--- config.mk ---
export PLATFORM = ihp-sg13g2
export DESIGN_NAME = alu_op_sequencer
export DESIGN_NICKNAME = d
export VERILOG_FILES = /design/src/rtl/alu_op_sequencer_pkg.sv /design/src/rtl/alu_op_sequencer.sv
export SDC_FILE = /design/constraint.sdc
export NUM_CORES = 1
export LEC_CHECK = 0
export BUFFER_PORTS_ARGS = -buffer_cell sg13g2_buf_4
export CAP_MARGIN = 25
export CORE_AREA = 30 30 196 199
export CTS_CLUSTER_SIZE = 5
export DETAILED_ROUTE_END_ITERATION = 7
export DIE_AREA = 0 0 226 229
export GPL_ROUTABILITY_DRIVEN = 0
export MAX_ROUTING_LAYER = Metal4
export PLACE_DENSITY = 0.82
export SKIP_CTS_REPAIR_TIMING = 1
export SYNTH_ARGS = -nofsm -noshare
export SYNTH_HDL_FRONTEND = slang
export SYNTH_SLANG_ARGS = --single-unit
--- constraint.sdc ---
create_clock -name clk -period 1.3 [get_ports clk]
set_clock_uncertainty 0.1 [all_clocks]
set_input_delay 0.065 -clock clk [delete_from_list [all_inputs] [get_ports clk]]
set_output_delay 0.065 -clock clk [all_outputs]
set_load 0.02 [all_outputs]
--- src/rtl/alu_op_sequencer_pkg.sv ---
// Shared opcode encodings, sequencer state encoding and opcode-class decode
// helpers for the ALU operation sequencer and its neighbours.
package alu_op_sequencer_pkg;

  localparam logic [3:0] ALU_NOP = 4'd0;
  localparam logic [3:0] ALU_ADD = 4'd1;
  localparam logic [3:0] ALU_SUB = 4'd2;
  localparam logic [3:0] ALU_AND = 4'd3;
  localparam logic [3:0] ALU_OR  = 4'd4;
  localparam logic [3:0] ALU_XOR = 4'd5;
  localparam logic [3:0] ALU_NOT = 4'd6;
  localparam logic [3:0] ALU_LRS = 4'd7;
  localparam logic [3:0] ALU_ARS = 4'd8;
  localparam logic [3:0] ALU_RR  = 4'd9;
  localparam logic [3:0] ALU_LLS = 4'd10;
  localparam logic [3:0] ALU_ALS = 4'd11;
  localparam logic [3:0] ALU_RL  = 4'd12;

  typedef enum logic [2:0] {
    SEQ_IDLE    = 3'd0,
    SEQ_EXEC    = 3'd1,
    SEQ_SHIFT   = 3'd2,
    SEQ_WIDE_LO = 3'd3,
    SEQ_WIDE_HI = 3'd4,
    SEQ_DONE    = 3'd5
  } seq_state_t;

  // Opcodes the ALU only implements as single-bit steps.
  function automatic logic is_shift_op(input logic [3:0] op);
    logic hit;
    case (op)
      ALU_LRS, ALU_ARS, ALU_RR, ALU_LLS, ALU_ALS, ALU_RL: hit = 1'b1;
      default:                                           hit = 1'b0;
    endcase
    return hit;
  endfunction

  function automatic logic is_arith_op(input logic [3:0] op);
    logic hit;
    case (op)
      ALU_ADD, ALU_SUB: hit = 1'b1;
      default:          hit = 1'b0;
    endcase
    return hit;
  endfunction

endpackage

--- src/rtl/alu_op_sequencer.sv ---
// Multi-cycle sequencer in front of the 16-bit ALU: repeats 1-bit shift ops
// for N-bit shifts/rotates and chains two passes for 32-bit ADD/SUB.
module alu_op_sequencer
  import alu_op_sequencer_pkg::*;
#(
  parameter int CNT_W = 4
) (
  input  logic             clk,
  input  logic             reset,
  input  logic             req_valid,
  output logic             req_ready,
  input  logic [3:0]       req_op,
  input  logic [31:0]      req_a,
  input  logic [31:0]      req_b,
  input  logic             req_cin,
  input  logic             req_wide,
  input  logic [CNT_W-1:0] req_count,
  output logic [15:0]      alu_input1,
  output logic [15:0]      alu_input2,
  output logic             alu_cin,
  output logic [3:0]       alu_op,
  input  logic [15:0]      alu_result,
  input  logic             alu_cout,
  output logic             rsp_valid,
  input  logic             rsp_ready,
  output logic [31:0]      rsp_result,
  output logic             rsp_cout
);

  seq_state_t       state_r, next_state_s;
  logic [3:0]       op_r;
  logic [31:0]      a_r, b_r;
  logic             cin_r, carry_r;
  logic [15:0]      work_r, lo_r;
  logic [CNT_W-1:0] cnt_r;
  logic             req_ready_r, rsp_valid_r, rsp_cout_r;
  logic [31:0]      rsp_result_r;
  logic             accept_s;

  assign accept_s   = req_valid && req_ready_r;
  assign req_ready  = req_ready_r;
  assign rsp_valid  = rsp_valid_r;
  assign rsp_result = rsp_result_r;
  assign rsp_cout   = rsp_cout_r;

  // Next-state decode.
  always_comb begin
    next_state_s = state_r;
    case (state_r)
      SEQ_IDLE: begin
        if (accept_s) begin
          if (is_shift_op(req_op)) begin
            next_state_s = (req_count == '0) ? SEQ_DONE : SEQ_SHIFT;
          end else if (is_arith_op(req_op) && req_wide) begin
            next_state_s = SEQ_WIDE_LO;
          end else begin
            next_state_s = SEQ_EXEC;
          end
        end else begin
          next_state_s = SEQ_IDLE;
        end
      end
      SEQ_EXEC:    next_state_s = SEQ_DONE;
      SEQ_SHIFT: begin
        if (cnt_r == CNT_W'(1)) begin
          next_state_s = SEQ_DONE;
        end else begin
          next_state_s = SEQ_SHIFT;
        end
      end
      SEQ_WIDE_LO: next_state_s = SEQ_WIDE_HI;
      SEQ_WIDE_HI: next_state_s = SEQ_DONE;
      SEQ_DONE: begin
        if (rsp_ready) begin
          next_state_s = SEQ_IDLE;
        end else begin
          next_state_s = SEQ_DONE;
        end
      end
      default:     next_state_s = SEQ_IDLE;
    endcase
  end

  // ALU drive; quiet (all zero) in every non-computing state and during reset.
  always_comb begin
    alu_op     = 4'd0;
    alu_input1 = 16'h0000;
    alu_input2 = 16'h0000;
    alu_cin    = 1'b0;
    if (reset) begin
      alu_op = 4'd0;
    end else begin
      case (state_r)
        SEQ_EXEC, SEQ_WIDE_LO: begin
          alu_op     = op_r;
          alu_input1 = a_r[15:0];
          alu_input2 = b_r[15:0];
          alu_cin    = cin_r;
        end
        SEQ_SHIFT: begin
          alu_op     = op_r;
          alu_input1 = work_r;
        end
        SEQ_WIDE_HI: begin
          alu_op     = op_r;
          alu_input1 = a_r[31:16];
          alu_input2 = b_r[31:16];
          alu_cin    = carry_r;
        end
        default: alu_op = 4'd0;
      endcase
    end
  end

  // State, operand file and registered response.
  always_ff @(posedge clk) begin
    if (reset) begin
      state_r      <= SEQ_IDLE;
      op_r         <= 4'd0;
      a_r          <= 32'h0;
      b_r          <= 32'h0;
      cin_r        <= 1'b0;
      carry_r      <= 1'b0;
      work_r       <= 16'h0;
      lo_r         <= 16'h0;
      cnt_r        <= '0;
      req_ready_r  <= 1'b0;
      rsp_valid_r  <= 1'b0;
      rsp_result_r <= 32'h0;
      rsp_cout_r   <= 1'b0;
    end else begin
      state_r     <= next_state_s;
      req_ready_r <= (next_state_s == SEQ_IDLE);
      case (state_r)
        SEQ_IDLE: begin
          if (accept_s) begin
            op_r   <= req_op;
            a_r    <= req_a;
            b_r    <= req_b;
            cin_r  <= req_cin;
            cnt_r  <= req_count;
            work_r <= req_a[15:0];
            // A zero-count shift completes without touching the ALU.
            if (is_shift_op(req_op) && (req_count == '0)) begin
              rsp_valid_r  <= 1'b1;
              rsp_result_r <= {16'h0000, req_a[15:0]};
              rsp_cout_r   <= 1'b0;
            end
          end
        end
        SEQ_EXEC: begin
          rsp_valid_r  <= 1'b1;
          rsp_result_r <= {16'h0000, alu_result};
          rsp_cout_r   <= is_arith_op(op_r) & alu_cout;
        end
        SEQ_SHIFT: begin
          work_r <= alu_result;
          cnt_r  <= cnt_r - CNT_W'(1);
          if (cnt_r == CNT_W'(1)) begin
            rsp_valid_r  <= 1'b1;
            rsp_result_r <= {16'h0000, alu_result};
            rsp_cout_r   <= 1'b0;
          end
        end
        SEQ_WIDE_LO: begin
          lo_r    <= alu_result;
          carry_r <= alu_cout;
        end
        SEQ_WIDE_HI: begin
          rsp_valid_r  <= 1'b1;
          rsp_result_r <= {alu_result, lo_r};
          rsp_cout_r   <= alu_cout;
        end
        SEQ_DONE: begin
          if (rsp_ready) begin
            rsp_valid_r  <= 1'b0;
            rsp_result_r <= 32'h0;
            rsp_cout_r   <= 1'b0;
          end
        end
        default: rsp_valid_r <= 1'b0;
      endcase
    end
  end

endmodule

---- After elaboration in Yosys (flattened, before gate mapping) ----
Cells that the tools add are included.
word-level totals
  register bits ........................... 144
  bits in latches ......................... 0
  bits in writable memories ............... 0
  ROM bits ................................ 0
  logic and storage cells ................. 98
  memories kept ........................... 0
operators by class
  $add $sub $neg .......................... 1
  $mul .................................... 0
  div/mod/pow operators ................... 0
  order comparisons ....................... 0
  equal/unequal tests ..................... 20
  shift operators ......................... 0
  multiplexer cells ....................... 44
  bitwise gates (word level) .............. 2
  reduce and logical (&&, ||, !) cells .... 18
operators by type and width
  operator                                        count
  one-hot mux 32 bit (5 select lines)             1
  two-way mux 32 bit                              4
  one-hot mux 16 bit (2 select lines)             2
  two-way mux 16 bit                              3
  one-hot mux 16 bit (3 select lines)             1
  == test 4 bit (second input constant)           5
  two-way mux 1 bit                               19
  two-way mux 3 bit                               5
  one-hot mux 3 bit (5 select lines)              1
  == test 4 x 1 -> 1 bit (second input constant)  3
  two-way mux 4 bit                               3
  one-hot mux 1 bit (5 select lines)              2
  AND reduction 5 bit                             2
  == test 4 x 2 -> 1 bit (second input constant)  2
  inequality test 2 bit (second input constant)   4
  one-hot mux 4 bit (2 select lines)              1
  OR reduction 2 bit                              4
  == test 3 x 2 -> 1 bit (second input constant)  2
  == test 3 bit (second input constant)           2
  zero test 3 bit                                 2
  OR reduction 6 bit                              1
  nonzero test 5 bit                              1
  == test 4 x 3 -> 1 bit (second input constant)  1
  zero test 4 bit                                 1
  10 further kinds                                13

---- Depth between registers and ports, before layout ----
  depth in word-level cells ............... 14
  depth in mapped cells ................... 10

---- Worst setup path before layout ----
OpenSTA, ideal clock, no wires.
  path type ............................... reg2reg
  start point ............................. reg state_r[2]
  end point ............................... reg rsp_result_r[10], in the netlist rsp_result[10]
  library setup time ...................... 0.128 ns
  data arrival time ....................... 1.090 ns
  setup slack ............................. -0.018 ns
  cell stages (with the launch flop) ...... 10
  clock period less this slack ............ 1.318 ns
  cell sequence ........................... dfrbpq_1 -> buf_8 -> nor2b_2 -> buf_8 -> and3_2 -> or2_1 -> nor4_2 -> buf_8 -> nor3_1 -> nor3_2
between the ends
  word-level cells in the longest chain between the ends .. 3
  elaborated cells between the ends (all ways) .. 12
  those cells by class .................... 8 x eq/ne; 1 x mux; 3 x reduce/logical
ends and longest elaborated chain
  what                                                                          RTL line                 RTL
  start: declaration                                                            alu_op_sequencer.sv:30   seq_state_t state_r, next_state_s;
  start signal: assignment                                                      alu_op_sequencer.sv:132  state_r <= next_state_s;
  == test 3 bit (tied with other cells)                                         alu_op_sequencer.sv:134  case (state_r)
  nonzero test 5 bit (no line) / inequality test 2 bit (equally long branches)  --
  AND reduction 5 bit (no line)                                                 --
  end signal: assignment                                                        alu_op_sequencer.sv:146  rsp_result_r <= {16'h0000, req_a[15:0]};
  end signal: assignment                                                        alu_op_sequencer.sv:153  rsp_result_r <= {16'h0000, alu_result};
  end signal: assignment                                                        alu_op_sequencer.sv:161  rsp_result_r <= {16'h0000, alu_result};
  end: declaration                                                              alu_op_sequencer.sv:37   logic [31:0] rsp_result_r;
Several ways; a longest one is shown, not always the timed one.
A chain may end at the register's enable or synchronous reset.

---- Worst setup path in the final report ----
  start point ............................. reg state_r[0]
  end point ............................... out alu_input2[12]
between the ends
  word-level cells in the longest chain between the ends .. 4
  elaborated cells between the ends (all ways) .. 6
  those cells by class .................... 3 x eq/ne; 2 x mux; 1 x reduce/logical
ends and longest elaborated chain
  what                                                                     RTL line                RTL
  == test 3 x 1 -> 1 bit / == test 3 x 2 -> 1 bit (equally long branches)  alu_op_sequencer.sv:93  case (state_r)
  OR reduction 2 bit                                                       alu_op_sequencer.sv:93
  one-hot mux 16 bit (2 select lines) *                                    alu_op_sequencer.sv:93
  two-way mux 16 bit *                                                     alu_op_sequencer.sv:90  if (reset) begin
  end: declaration                                                         alu_op_sequencer.sv:19  output logic [15:0] alu_input2,
Mark *: on every way between the ends. The rest lies on a longest branch, timed or not.

==> results by group <==
Flow run
  • Max Cap Viol: 0

Timing
  • Fmax: 607 MHz
  • Max-fanout violation count: 1
  • Worst setup margin: -0.348 ns
  • Slew Limit Headroom: ~85%
  • Minimum clock period: 1.65 ns
  • Final setup TNS: -26.12 ns
  • Final Cycle Share: 127%
  • Final Hold Viols: 0
  • RSZ-0062 raised after global routing: yes
  • Final setup vio count: 165
  • Worst-Margin Slew: 0.371 ns
  • Slew Viols, Final: 0

CTS
  • Clk buf depth: 3
  • CTS Buf Count: 49
  • CTS tree: done
  • Clock slew at reported path FFs: 0.03 ns
  • Root Buffer: buf_8
  • CTS Sinks: 144
  • Latest clock arrival within the worst-skew pair: 0.38 ns
  • H-tree depth: 5

Routing
  • Post-Route WL: 51,400 um
  • WL Metal3: 19,000 um
  • DRT Pass-1 Iters: 5
  • Post-route ant nets: 0
  • Metal2 WL: 27,000 um
  • Metal4 WL: 5370 um
  • Vias per cell: between 6 and 7
  • Drt wl/cell: 34.8 um
  • Drt initial violations: 736
  • Via count: 9,643
  • DRC: 0

Power and ir drop
  • Total Power: about 20,000 uW
  • Switching power: roughly 5600 uW
  • Sw Share: 28.4%
  • P_leak: about 0.55 uW
  • Clock share of power: 27.6%
  • Flop pwr share: around 39%
  • Power Internal: around 14,000 uW
  • Part of the power in combinational logic: 34.0%
  • Power per Cell Area: 854 nW/um^2
  • Maximum vdd drop: ~13,000 uV

Final layout
  • Final core occ: 84.5%
  • Share of post-route cells with drive strength above 1: about a third
  • Fin cells: about 1,500
  • Layout overhead on the synthesized area: 72.3%
  • FILL cells: 813
  • Area of the multi-input gates: 6250 sq um
  • Storage cell area: between 7000 and 8000 sq um
  • Ant. Diodes: 0
  • Layout Nets: 1,557

Synthesis
  • Share of the synthesized area in the top cell type: 52.2%
  • Synth Register Bits: 144
  • Largest cells by area after synthesis: dfrbpq_1 52%, nand2_1 11%, a21oi_1 11%
  • Mean post-synth cell area: 15.5 sq um
  • Warnings, synthesis: 1
  • Post-Syn Instances: 872
  • Post-synthesis instance area: approximately 14,000 sq um
  • Synth unique cells: 33
  • Prevailing post-synth register cell: dfrbpq_1
  • Post-synthesis sequential area ratio: 52.2%
  • Largest area contributor in the netlist: dfrbpq_1

Global route
  • First-pass GRT wire length: about 54,000 um
  • Initial antenna violation count: 0
  • Tot GR Track Use: between 10% and 20%
  • Vias in the first global route: 7,857
  • Total gr overflow: 0
  • Largest net degree at the start of global routing: 17

Setup path
  • Setup Crit Path Kind: reg2out
  • Worst path max stage delay: 0.23 ns
  • CP max-delay cell: dfrbpq_2
  • Cells along the critical path: buf_8, nand2b_2, nor2_2, buf_8, buf_8, a22oi_1, nor2_1, buf_4
  • R2r setup slk: -0.24 ns
  • Most used cell, CP: buf_8
  • Arr. time, crit path: 1.48 ns
  • Worst EP required: 1.13 ns
  • Critical path fanouts, max: 7
  • Buf/Inv on CP: 4
  • CP Launch Type: flip-flop
  • CP Capture Type: output port
  • Largest delay contributor family on the critical path: buffers and inverters

Outcome
  • Status: complete, but fails checks
  • Failing checks: fanout limit, setup timing

Floorplan
  • Die height: 229 um
  • Die width: around 230 um
  • I/O Pins: 167
  • Initial Util: about half
  • CORE AREA: around 28,000 sq um
  • Tapcell Cnt: 0
  • Die ar.: 51,800 sq um
  • Rows: 44

Placed design
  • Final HPWL DP: 28,400 um
  • Port bufs: 166
  • Cells after DPL: 1,262

Hold path
  • Worst hold path class: in2reg
[synth_stat cells (4+ instances only)]
master      n
nand2_1   208
a21oi_1   163
dfrbpq_1  144
a22oi_1    83
nor2_1     60
buf_1      54
nor3_1     30
o21ai_1    25
buf_2      18
nand3_1    17
nor3_2     10
and2_1      8
nor2b_1     8
buf_8       7
inv_1       5
buf_4       4
nor4_1      4
nor4_2      4
[final cells by class]
class / instances / share of cell area [%]
clock inverter: 16 / 0.374
inverter: 6 / 0.164
tie: 144 / 4.49
multi-input combinational: 638 / 26.9
sequential: 144 / 30.3
clock buffer: 49 / 6.46
timing repair buffer: 479 / 31.3
[stage by stage]
| stage | worst slack (ns) | area (sq um) | hold slack [ns] |
|---|---|---|---|
| global placement | -0.0674 | 17900 | 0.136 |
| global route | -0.379 | 23300 | 0.0119 |
| detailed placement | -0.126 | 17900 | 0.137 |
| finish | -0.348 | 23300 | 0.00160 |
| CTS | -0.533 | 19500 | -0.264 |
| floorplan | -0.0176 | 14600 | 0.0708 |
[layout by cell type (no fill, tap or decap), types with 2 or more instances in the layout]
| cell | netlist | routed |
|---|---|---|
| dfrbpq_1 | 144 | 141 |
| nor4_1 | 4 | 4 |
| buf_4 | 4 | 164 |
| a22oi_1 | 83 | 83 |
| nor2_2 | 3 | 34 |
| nor2b_1 | 8 | 6 |
| inv_1 | 5 | 21 |
| or2_2 | 0 | 2 |
| buf_1 | 54 | 100 |
| nor3_1 | 30 | 12 |
| nand3_1 | 17 | 17 |
| buf_16 | 0 | 28 |
| buf_2 | 18 | 27 |
| dlygate4sd3_1 | 0 | 103 |
| nand2_2 | 0 | 27 |
| nand2b_2 | 1 | 2 |
| and2_1 | 8 | 7 |
| nor2b_2 | 1 | 3 |
| a21oi_2 | 0 | 47 |
| a21oi_1 | 163 | 116 |
| tiehi | 1 | 144 |
| o21ai_1 | 25 | 25 |
| buf_8 | 7 | 106 |
| nand2_1 | 208 | 181 |
| nor3_2 | 10 | 28 |
| nor4_2 | 4 | 4 |
| dfrbpq_2 | 0 | 3 |
| nor2_1 | 60 | 29 |
[worst paths after layout]
check	startpoint	cells past startpoint	end
setup reg to reg	state_r[2]	10	rsp_result[2]
setup / recovery	state_r[0]	8	alu_input2[12]
hold reg to reg	a_r[27]	2	a_r[27]
hold / removal	reset	4	work_r[13]
[flip-flops by register name, summed over array words and instances, names as in the netlist]
signal	flops
a_r	32
b_r	32
rsp_result	32
lo_r	16
work_r	16
cnt_r	4
op_r	4
state_r	3
carry_r	1
cin_r	1
req_ready	1
rsp_cout	1
rsp_valid	1
[logic make-up (layout without fill, tap and decap cells)]
logic type             count (synthesis)  in the layout  share of synthesized area [%]
XOR/XNOR                               2              2                          0.215
multiplexers                           1              1                          0.134
AND/OR/NAND/NOR                      363            363                           22.0
flip-flops                           144            144                           52.2
AO/OA/AOI/OAI                        272            272                           19.4
other                                  1            144                         0.0537
buffers and inverters                 89            550                           6.04
[power groups by stage]
stage	Combinational, uW	Clock (uW)	Sequential (uW)
global route	7100	5680	7710
global placement	4400	0	7570
finish	6750	5480	7660
floorplan	2330	0	7670
CTS	4560	5340	7550
detailed placement	4510	0	7600
[worst register-to-register path, stage by stage, from the launching register on]
cell	delay [ns]
dfrbpq_2	0.22
nor2b_2	0.16
buf_1	0.09
and3_2	0.13
or2_1	0.11
or4_1	0.13
buf_8	0.11
buf_8	0.08
buf_16	0.06
a21oi_2	0.05
nor3_1	0.14
[layer usage]
metal,vias to the layer above,share of wire (%),global-route usage [%]
Metal1,4210,-,-
Metal5,-,0,-
Metal4,0,10,0.0771
Metal2,4636,52,23.2
Metal3,797,37,14.2
No activity file was read; power rests on OpenSTA's default activity.
